## src/rtl/reg_load_arbiter.sv

```systemverilog
// rtl/reg_load_arbiter.sv - round-robin arbiter that stages data and pulses pl into one shared regn
// The outputs are registered. pl, dout, gnt and ack change only on clock edges.
module reg_load_arbiter #(
  parameter int N = 12
) (
  input  logic           clk,
  input  logic           rst,
  input  logic [3:0]     req,
  input  logic [4*N-1:0] din,
  output logic           pl,
  output logic [N-1:0]   dout,
  output logic [3:0]     gnt,
  output logic [3:0]     ack,
  output logic           busy,
  output logic [7:0]     load_cnt
);

  typedef enum logic [1:0] {
    IDLE = 2'd0,
    LOAD = 2'd1,
    ACK  = 2'd2
  } state_t;

  state_t       state, state_n;
  logic [1:0]   ptr, ptr_n;
  logic [1:0]   owner, owner_n;
  logic         pl_n;
  logic [N-1:0] dout_n;
  logic [3:0]   gnt_n;
  logic [3:0]   ack_n;
  logic [7:0]   load_cnt_n;

  logic         found;
  logic [1:0]   win;
  logic [1:0]   cand;

  // The first pending requester, searching upward from ptr modulo 4.
  always_comb begin
    found = 1'b0;
    win   = ptr;
    cand  = ptr;
    for (int i = 0; i < 4; i++) begin
      cand = ptr + 2'(i);
      if (!found && req[cand]) begin
        found = 1'b1;
        win   = cand;
      end
    end
  end

  always_comb begin
    state_n    = state;
    ptr_n      = ptr;
    owner_n    = owner;
    pl_n       = pl;
    dout_n     = dout;
    gnt_n      = gnt;
    ack_n      = ack;
    load_cnt_n = load_cnt;
    case (state)
      IDLE: begin
        if (found) begin
          dout_n  = din[int'(win)*N +: N];
          gnt_n   = 4'b0001 << win;
          owner_n = win;
          pl_n    = 1'b1;
          state_n = LOAD;
        end
      end
      LOAD: begin
        pl_n    = 1'b0;
        ack_n   = 4'b0001 << owner;
        state_n = ACK;
      end
      ACK: begin
        ack_n      = 4'b0000;
        gnt_n      = 4'b0000;
        ptr_n      = owner + 2'd1;
        load_cnt_n = load_cnt + 8'd1;
        state_n    = IDLE;
      end
      default: begin
        pl_n    = 1'b0;
        gnt_n   = 4'b0000;
        ack_n   = 4'b0000;
        state_n = IDLE;
      end
    endcase
  end

  always_ff @(posedge clk) begin
    if (rst) begin
      state    <= IDLE;
      ptr      <= 2'd0;
      owner    <= 2'd0;
      pl       <= 1'b0;
      dout     <= '0;
      gnt      <= 4'b0000;
      ack      <= 4'b0000;
      busy     <= 1'b0;
      load_cnt <= 8'd0;
    end else begin
      state    <= state_n;
      ptr      <= ptr_n;
      owner    <= owner_n;
      pl       <= pl_n;
      dout     <= dout_n;
      gnt      <= gnt_n;
      ack      <= ack_n;
      busy     <= (state_n != IDLE);
      load_cnt <= load_cnt_n;
    end
  end

endmodule
```

## config.mk

```make
export PLATFORM = ihp-sg13g2
export DESIGN_NAME = reg_load_arbiter
export DESIGN_NICKNAME = d
export VERILOG_FILES = /design/src/rtl/reg_load_arbiter.sv
export SDC_FILE = /design/constraint.sdc
export NUM_CORES = 1
export LEC_CHECK = 0
export CAP_MARGIN = 40
export CORE_UTILIZATION = 27
export CTS_CLUSTER_SIZE = 4
export DETAILED_ROUTE_END_ITERATION = 16
export DONT_BUFFER_PORTS = 1
export GPL_ROUTABILITY_DRIVEN = 0
export SYNTH_ARGS = -nofsm -noshare
export SYNTH_HDL_FRONTEND = slang
export SYNTH_SLANG_ARGS = --single-unit
```

## constraint.sdc

```tcl
create_clock -name clk -period 2.9 [get_ports clk]
set_clock_uncertainty 0.1 [all_clocks]
set_input_delay 0.87 -clock clk [delete_from_list [all_inputs] [get_ports clk]]
set_output_delay 0.87 -clock clk [all_outputs]
set_load 0.01 [all_outputs]
```

## ihp-sg13g2_excerpts/config.mk

```make
# Some lines of ihp-sg13g2/config.mk
# A value set with ?= is a default, which the design's own settings replace.
export DONT_USE_CELLS += \
sg13g2_lgcp_1 \
sg13g2_sighold \
sg13g2_slgcp_1 \
sg13g2_dfrbp_2
export IO_PLACER_V ?= Metal2
export IO_PLACER_H ?= Metal3
export CORE_MARGIN ?= 17.5
export PLACE_DENSITY ?= 0.65
export MIN_ROUTING_LAYER    ?= Metal2
export MAX_ROUTING_LAYER    ?= Metal5
```

## ihp-sg13g2_excerpts/tech.lef

```lef
# Some lines of ihp-sg13g2/lef/sg13g2_tech.lef
LAYER Metal2
  TYPE ROUTING ;
  DIRECTION VERTICAL ;
  PITCH 0.48 ;
  WIDTH 0.20 ;
END Metal2
LAYER Metal3
  TYPE ROUTING ;
  DIRECTION HORIZONTAL ;
  PITCH 0.42 ;
  WIDTH 0.20 ;
END Metal3
LAYER Metal4
  TYPE ROUTING ;
  DIRECTION VERTICAL ;
  PITCH 0.48 ;
  WIDTH 0.20 ;
END Metal4
LAYER Metal5
  TYPE ROUTING ;
  DIRECTION HORIZONTAL ;
  PITCH 0.42 ;
  WIDTH 0.20 ;
END Metal5
# Some lines of ihp-sg13g2/lef/sg13g2_stdcell.lef
SITE CoreSite
  CLASS CORE ;
  SIZE 0.48 BY 3.78 ;
END CoreSite
```

## ihp-sg13g2_excerpts/setRC.tcl

```tcl
# Some lines of ihp-sg13g2/setRC.tcl
# Resistance in kohm and capacitance in pF, per um of wire. Final timing uses extracted values instead.
set_layer_rc -layer Metal2 -resistance 2.53519E-03 -capacitance 1.69121E-04
set_layer_rc -layer Metal3 -resistance 1.54329E-03 -capacitance 1.82832E-04
set_layer_rc -layer Metal4 -resistance 6.31424E-04 -capacitance 1.66454E-04
set_layer_rc -layer Metal5 -resistance 6.84051E-04 -capacitance 8.57431E-05
set_wire_rc -signal -resistance 2.07259E-03 -capacitance 1.73072E-04
set_wire_rc -clock -resistance 2.48603E-03 -capacitance 1.44812E-04
```

## ihp-sg13g2_excerpts/cells.lib

```liberty
/* An excerpt, not the whole library; the values are those that the flow read. It holds, for a
   selection of cell families, the type with the most total area after synthesis. Some cells of the
   worst setup path after synthesis are included. Some of that path's arcs have their delay table,
   with only the index points near the path's slews and loads. Where several tables fit an arc's
   edges, the slowest sets its delay; tables that set no delay on this path are left out. Everything
   else is left out. */
/* ihp-sg13g2/lib/sg13g2_stdcell_typ_1p20V_25C.lib */
library (sg13g2_stdcell_typ_1p20V_25C) {
  delay_model : table_lookup;
  capacitive_load_unit (1,pf);
  leakage_power_unit : "1pW";
  time_unit : "1ns";
  voltage_unit : "1V";
  input_threshold_pct_fall : 50;
  input_threshold_pct_rise : 50;
  nom_temperature : 25;
  nom_voltage : 1.2;
  output_threshold_pct_fall : 50;
  output_threshold_pct_rise : 50;
  slew_lower_threshold_pct_fall : 20;
  slew_lower_threshold_pct_rise : 20;
  slew_upper_threshold_pct_fall : 80;
  slew_upper_threshold_pct_rise : 80;
  operating_conditions (sg13g2_stdcell_typ_1p20V_25C) {
    process : 1;
    temperature : 25;
    voltage : 1.2;
  }
  lu_table_template (TIMING_DELAY_7x7ds1) {
    variable_1 : input_net_transition;
    variable_2 : total_output_net_capacitance;
  }
  cell (sg13g2_a221oi_1) {
    area : 14.5152;
    cell_leakage_power : 157.856;
    pin (Y) {
      direction : "output";
      function : "!((A1*A2)+(B1*B2)+C1)";
      max_capacitance : 0.3;
      timing () {
        related_pin : "B2";
        timing_sense : negative_unate;
        timing_type : combinational;
        when : "(A1 * !A2 * B1 * !C1)";
        cell_rise (TIMING_DELAY_7x7ds1) {
          index_1 ("0.0186, 0.0966");
          index_2 ("0.001, 0.0234");
          values ( \
            "0.107336, 0.3069", \
            "0.136267, 0.33759" \
          );
        }
      }
    }
    pin (A1) {
      direction : "input";
      capacitance : 0.00296655;
    }
    pin (A2) {
      direction : "input";
      capacitance : 0.00300247;
    }
    pin (B1) {
      direction : "input";
      capacitance : 0.00292453;
    }
    pin (B2) {
      direction : "input";
      capacitance : 0.00302059;
    }
    pin (C1) {
      direction : "input";
      capacitance : 0.0028559;
    }
  }
  cell (sg13g2_buf_4) {
    area : 14.5152;
    pin (X) {
      direction : "output";
      function : "A";
      max_capacitance : 1.2;
      timing () {
        related_pin : "A";
        timing_sense : positive_unate;
        timing_type : combinational;
        cell_rise (TIMING_DELAY_7x7ds1) {
          index_1 ("0.0186, 0.0966");
          index_2 ("0.001, 0.0936");
          values ( \
            "0.0708627, 0.146472", \
            "0.112562, 0.189354" \
          );
        }
      }
    }
    pin (A) {
      direction : "input";
      capacitance : 0.00370215;
    }
  }
  cell (sg13g2_dfrbpq_1) {
    area : 48.9888;
    cell_leakage_power : 510.516;
    pin (Q) {
      direction : "output";
      function : "IQ";
      max_capacitance : 0.3;
    }
    pin (CLK) {
      direction : "input";
      capacitance : 0.00276968;
    }
    pin (D) {
      direction : "input";
      capacitance : 0.00141962;
    }
    pin (RESET_B) {
      direction : "input";
      capacitance : 0.00508666;
    }
    ff (IQ,IQN) {
      clear : "RESET_B'";
      clocked_on : "CLK";
      next_state : "D";
    }
  }
  cell (sg13g2_mux2_1) {
    area : 18.144;
    cell_leakage_power : 246.339;
    pin (X) {
      direction : "output";
      function : "(!S*A0)+(S*A1)";
      max_capacitance : 0.3;
      timing () {
        related_pin : "S";
        timing_sense : negative_unate;
        timing_type : combinational;
        when : "(A0 * !A1)";
        cell_rise (TIMING_DELAY_7x7ds1) {
          index_1 ("0.0186, 0.0966");
          index_2 ("0.001, 0.0234, 0.039");
          values ( \
            "0.115562, 0.184804, 0.228487", \
            "0.148863, 0.218209, 0.261906" \
          );
        }
      }
    }
    pin (A0) {
      direction : "input";
      capacitance : 0.00278055;
    }
    pin (A1) {
      direction : "input";
      capacitance : 0.00288461;
    }
    pin (S) {
      direction : "input";
      capacitance : 0.00505031;
    }
  }
  cell (sg13g2_nand2_1) {
    area : 7.2576;
    cell_leakage_power : 81.2456;
    pin (Y) {
      direction : "output";
      function : "!(A*B)";
      max_capacitance : 0.3;
    }
    pin (A) {
      direction : "input";
      capacitance : 0.00288593;
    }
    pin (B) {
      direction : "input";
      capacitance : 0.00297812;
    }
  }
  cell (sg13g2_nand2b_1) {
    area : 9.072;
    pin (Y) {
      direction : "output";
      function : "!(!A_N*B)";
      max_capacitance : 0.3;
      timing () {
        related_pin : "B";
        timing_sense : negative_unate;
        timing_type : combinational;
        cell_fall (TIMING_DELAY_7x7ds1) {
          index_1 ("0.0186, 0.0966, 0.174");
          index_2 ("0.001, 0.0234, 0.039");
          values ( \
            "0.0378554, 0.132506, 0.196462", \
            "0.0611691, 0.167966, 0.232847", \
            "0.0754259, 0.198831, 0.266945" \
          );
        }
      }
    }
    pin (A_N) {
      direction : "input";
      capacitance : 0.00224218;
    }
    pin (B) {
      direction : "input";
      capacitance : 0.00302537;
    }
  }
  cell (sg13g2_nor2_1) {
    area : 7.2576;
    pin (Y) {
      direction : "output";
      function : "!(A+B)";
      max_capacitance : 0.3;
      timing () {
        related_pin : "A";
        timing_sense : negative_unate;
        timing_type : combinational;
        cell_fall (TIMING_DELAY_7x7ds1) {
          index_1 ("0.0186, 0.0966");
          index_2 ("0.001, 0.0234");
          values ( \
            "0.025147, 0.0766595", \
            "0.0514367, 0.123247" \
          );
        }
      }
    }
    pin (A) {
      direction : "input";
      capacitance : 0.00304068;
    }
    pin (B) {
      direction : "input";
      capacitance : 0.00291906;
    }
  }
  cell (sg13g2_o21ai_1) {
    area : 9.072;
    pin (Y) {
      direction : "output";
      function : "!((A1+A2)*B1)";
      max_capacitance : 0.3;
      timing () {
        related_pin : "A2";
        timing_sense : negative_unate;
        timing_type : combinational;
        cell_rise (TIMING_DELAY_7x7ds1) {
          index_1 ("0.0186, 0.0966, 0.174");
          index_2 ("0.001, 0.0234, 0.039");
          values ( \
            "0.0584838, 0.216364, 0.323736", \
            "0.0878974, 0.251992, 0.359716", \
            "0.108542, 0.286795, 0.394957" \
          );
        }
      }
    }
    pin (A1) {
      direction : "input";
      capacitance : 0.00337155;
    }
    pin (A2) {
      direction : "input";
      capacitance : 0.0033406;
    }
    pin (B1) {
      direction : "input";
      capacitance : 0.00320963;
    }
  }
}
```

# --- Use of the excerpt's cells after synthesis ---
synth_cell_usage:
  columns: ["cell", "n", "total_area_um2"]
  rows:
  - ["dfrbpq_1", 36, 1763.6]
  - ["a221oi_1", 24, 348.4]
  - ["mux2_1", 12, 217.7]
  - ["nand2_1", 20, 145.2]
  - ["nor2_1", 19, 137.9]
  - ["o21ai_1", 12, 108.9]
  - ["nand2b_1", 9, 81.6]
  - ["buf_4", 4, 58.1]
  - ["types not in the excerpt (22)", 104, 1021.3]
  - ["all cells", 240, 3882.6]

# --- Cell delays on the worst setup path before layout ---
# No wires, ideal clock.
synth_path_start:
  path_type: "input -> register"
  input_arrival_ns: 0.8700
synth_path_arcs:
  columns: ["cell", "pins", "edge_in_out", "input_transition_ns", "fanout", "load_pF", "cell_delay_ns"]
  rows:
  - ["buf_4", "A->X", "rise->rise", 0.0000, 10, 0.0301, 0.0846]
  - ["nor2_1", "A->Y", "rise->fall", 0.0461, 1, 0.0032, 0.0401]
  - ["o21ai_1", "A2->Y", "fall->rise", 0.0262, 1, 0.0031, 0.0763]
  - ["nand3_1", "B->Y", "rise->fall", 0.0688, 1, 0.0036, 0.0860]
  - ["buf_4", "A->X", "fall->fall", 0.0629, 4, 0.0234, 0.0994]
  - ["buf_8", "A->X", "fall->fall", 0.0340, 10, 0.0479, 0.0870]
  - ["mux2_1", "S->X", "fall->rise", 0.0338, 1, 0.0031, 0.1287]
  - ["nand2b_1", "B->Y", "rise->fall", 0.0316, 1, 0.0030, 0.0502]
  - ["a221oi_1", "B2->Y", "fall->rise", 0.0336, 1, 0.0014, 0.1166]
synth_capture:
  t_arrival_ns: 1.6388
  t_required_ns: 2.6620
  setup_slack_ns: 1.0232

==> impl_results.md <==
* Reg-to-Reg Start: ptr[0]$_SDFFE_PP0P_
* Total core area at 14000 µm²
* Initial core utilization at 27.7%
* Post-Synthesis Cells at 240
* R2R setup slack at 1.23 ns
* I/O pin count at 84
* Number of routed nets with antenna violations at 0
* Combined global-route utilization of all metal layers at 4.73%
* CP Data Required Time at 2.88 ns
* TritonCTS Sinks at 36
* Final setup violation count at 0
* Netlist cell types at 30
* Number of inserted diodes at 0
* F_max at 0.509 GHz
* Number of placed cells counting well taps at 268
* Number of maximum-capacitance violations at 0
* Headroom to the max-slew limit at 80.0%
* Horiz. Die Dim at 155 µm
* Average wire length per cell after detail routing at 29.9 µm
* Congestion Overflow GR at 0
* Data arrival time of the critical path at 1.95 ns
* Class of the most critical setup path: input pin to flop
* Startpoint of the tightest hold check path: ptr[0]$_SDFFE_PP0P_
* Post-Layout Inst Area at 4150 µm²
* Final critical-path share of the clock period at 67.7%
* Core occupancy in the finished layout at 29.7%
* Number of H-tree levels at 3
* Number of buffers inserted during clock tree synthesis at 9
* Reg2Reg Capture Point: dout[8]$_SDFFE_PP0P_
* Avg Cell Area, Syn at 16.2 µm²
* Post-detailed-route via-to-cell ratio at 6.12
* Gates resized, CTS repair at 0
* Area of combinational cells with multiple inputs at 1790 µm²
* Filler cell count at 955
* Highest cell delay on the worst timing path at 0.24 ns
* Run status: finished clean
* Register cell area after layout at 1760 µm²
* Maximum number of pins on one net before global-route repair at 27
* Number of antenna violations at the first check in global routing at 0
* Slack of the critical path at 0.937 ns
* Share of synthesized area occupied by flip-flops and latches at 45.4%
* Wire length of the first global-routing pass at 12200 µm
* Library cell used as clock root buffer: buf_4
* Clock network latency to the later pin of the worst-skew pair at 0.22 ns
* DRC errors left at 0
* Sink of the worst hold path: ptr[0]$_SDFFE_PP0P_
* Quantity of hold-fixing buffers added after cts at 0
* Vias in the first global route at 1742
* Placed inst area at 4000 µm²
* Areal power density over the cells at 269 nW/µm²
* Cell-by-cell listing of the critical path: nor2b_1 -> a22oi_1 -> nand3_1 -> buf_1 -> buf_1 -> mux2_1 -> nand2b_1 -> a221oi_1
* Overall die height at 155 µm
* Unrepaired setup endpoints after global routing: false
* Pins over their fanout limit at 0
* Overall power at 1.12 mW
* Critical path startpoint category: input pin
* Number of max-slew violations in the final report at 0
* Number of iterations in the first detailed-routing pass at 4
* Setup TNS Final at 0 ns
* Drt total wl at 8410 µm
* Yosys warns at 1
* Most common cell on crit path: buf_1
* Maximum buffer depth of the clock tree at 2
* Slowest-stage cell, CP: buf_1
* Fin crit period at 1.96 ns
* Setup Slack @ Placement at 0.685 ns
* Clock tree from TritonCTS: done
* Depth of the most critical reg-to-reg path at 9
* Clock-pin slew of the registers on the worst-case setup and hold paths at 0.04 ns
* Maximum vdd ir drop at 3.50 mV
* Leakage component of the power at 624 nW
* Fraction of layout cells with a size suffix above 1 at 4.63%
* Dpl hpwl at 6740 µm
* Row Count at 31
* Final #Nets at 333
* Tap cells at 0
* Number of port buffers at 0
* Hold slack at 0.209 ns
* Worst hold stages at 2
* Top library cells by usage in the layout, fill and taps aside: dfrbpq_1, tiehi, inv_1, a221oi_1, nand2_1
* Crit path max fanout at 7
* Number of setup buffers added after CTS at 0
* Initial DRC count at 76
* Number of endpoints with negative hold slack in the final report at 0
* Post-synthesis cell area at 3880 µm²
* Number of vias in the routed layout at 1721
* Signed area change from the synthesized netlist to the final layout at 7.01%
* Nature of the critical path endpoint: flop
* Post-synthesis sequential element count at 36
* Worst Tran Pin Value at 0.502 ns
* Final Non-Filler Cells at 281
* DIE AREA at 24000 µm²
* Path class of the lowest-slack min-delay path: flop to flop
## sequential cells by signal (all words and copies together), names as in the netlist
signal	flops
busy	1
ack	4
gnt	4
load_cnt	8
ptr	2
owner	2
dout	12
pl	1
state	2
## cell type report
cell class / instances / share of cell area (%)
clock buffer: 9 / 3.14
timing repair buffer: 9 / 1.57
clock inverter: 4 / 0.524
tie: 36 / 6.29
multi-input combinational: 164 / 43.0
inverter: 23 / 3.01
sequential: 36 / 42.4
## worst max path at each step
stage	depth (start not counted)	endpoint	slack, ns	startpoint
4_1_cts	6	dout[8]$_SDFFE_PP0P_	0.92	req[0]
6_report	8	dout[8]$_SDFFE_PP0P_	0.94	req[0]
2_1_floorplan	9	dout[8]$_SDFFE_PP0P_	1.02	req[1]
5_1_grt	6	dout[8]$_SDFFE_PP0P_	0.81	req[0]
3_3_place_gp	6	dout[8]$_SDFFE_PP0P_	0.69	req[0]
3_5_place_dp	6	dout[8]$_SDFFE_PP0P_	0.68	req[0]
## cells by family (layout without fill, tap and decap cells)
| logic type | count (synthesis) | after routing | synth area share, % |
|---|---|---|---|
| simple gates | 79 | 79 | 17.6 |
| compound gates | 64 | 64 | 19.4 |
| buf+inv | 39 | 45 | 8.36 |
| flops | 36 | 36 | 45.4 |
| mux | 12 | 12 | 5.61 |
| xor+xnor | 9 | 9 | 3.36 |
| other cells | 1 | 36 | 0.187 |
## routing by layer
layer	vias to the layer above	track usage [%]	part of all wire (%)	wire length, µm
Metal3	37	7.74	44	3680
Metal5	-	0	0	0
Metal1	916	-	-	-
Metal2	768	11.6	54	4550
Metal4	0	0	2.1	180
## synthesized netlist by cell type (all sizes together)
master	number	area share [%]
xnor2	4	1.5
nor4	2	0.56
nand3b	2	0.65
o21ai	12	2.8
nor3	5	1.2
a21oi	13	3.0
a221oi	24	9.0
or2	6	1.4
a21o	9	2.9
a22oi	6	1.7
tiehi	1	0.19
nor2b	5	1.3
xor2	5	1.9
nor2	19	3.6
nand2b	10	2.5
mux2	12	5.6
dfrbpq	36	45
inv	23	3.2
nand3	6	1.4
nand2	21	4.0
and4	2	0.79
buf	16	5.1
or3	1	0.33
## where the power goes
| group | switching (mW) | internal [mW] | total [mW] |
|---|---|---|---|
| Sequential | 0.0289 | 0.720 | 0.749 |
| Combinational | 0.0729 | 0.0590 | 0.132 |
| Clock | 0.117 | 0.118 | 0.236 |
| Total | 0.219 | 0.897 | 1.12 |
## critical path, delay by kind of cell
| kind | cells | cell delay (ns) |
|---|---|---|
| compound gates | 2 | 0.24 |
| buf+inv | 2 | 0.43 |
| simple gates | 3 | 0.25 |
| mux | 1 | 0.16 |
No activity file was read; power rests on OpenSTA's default activity.
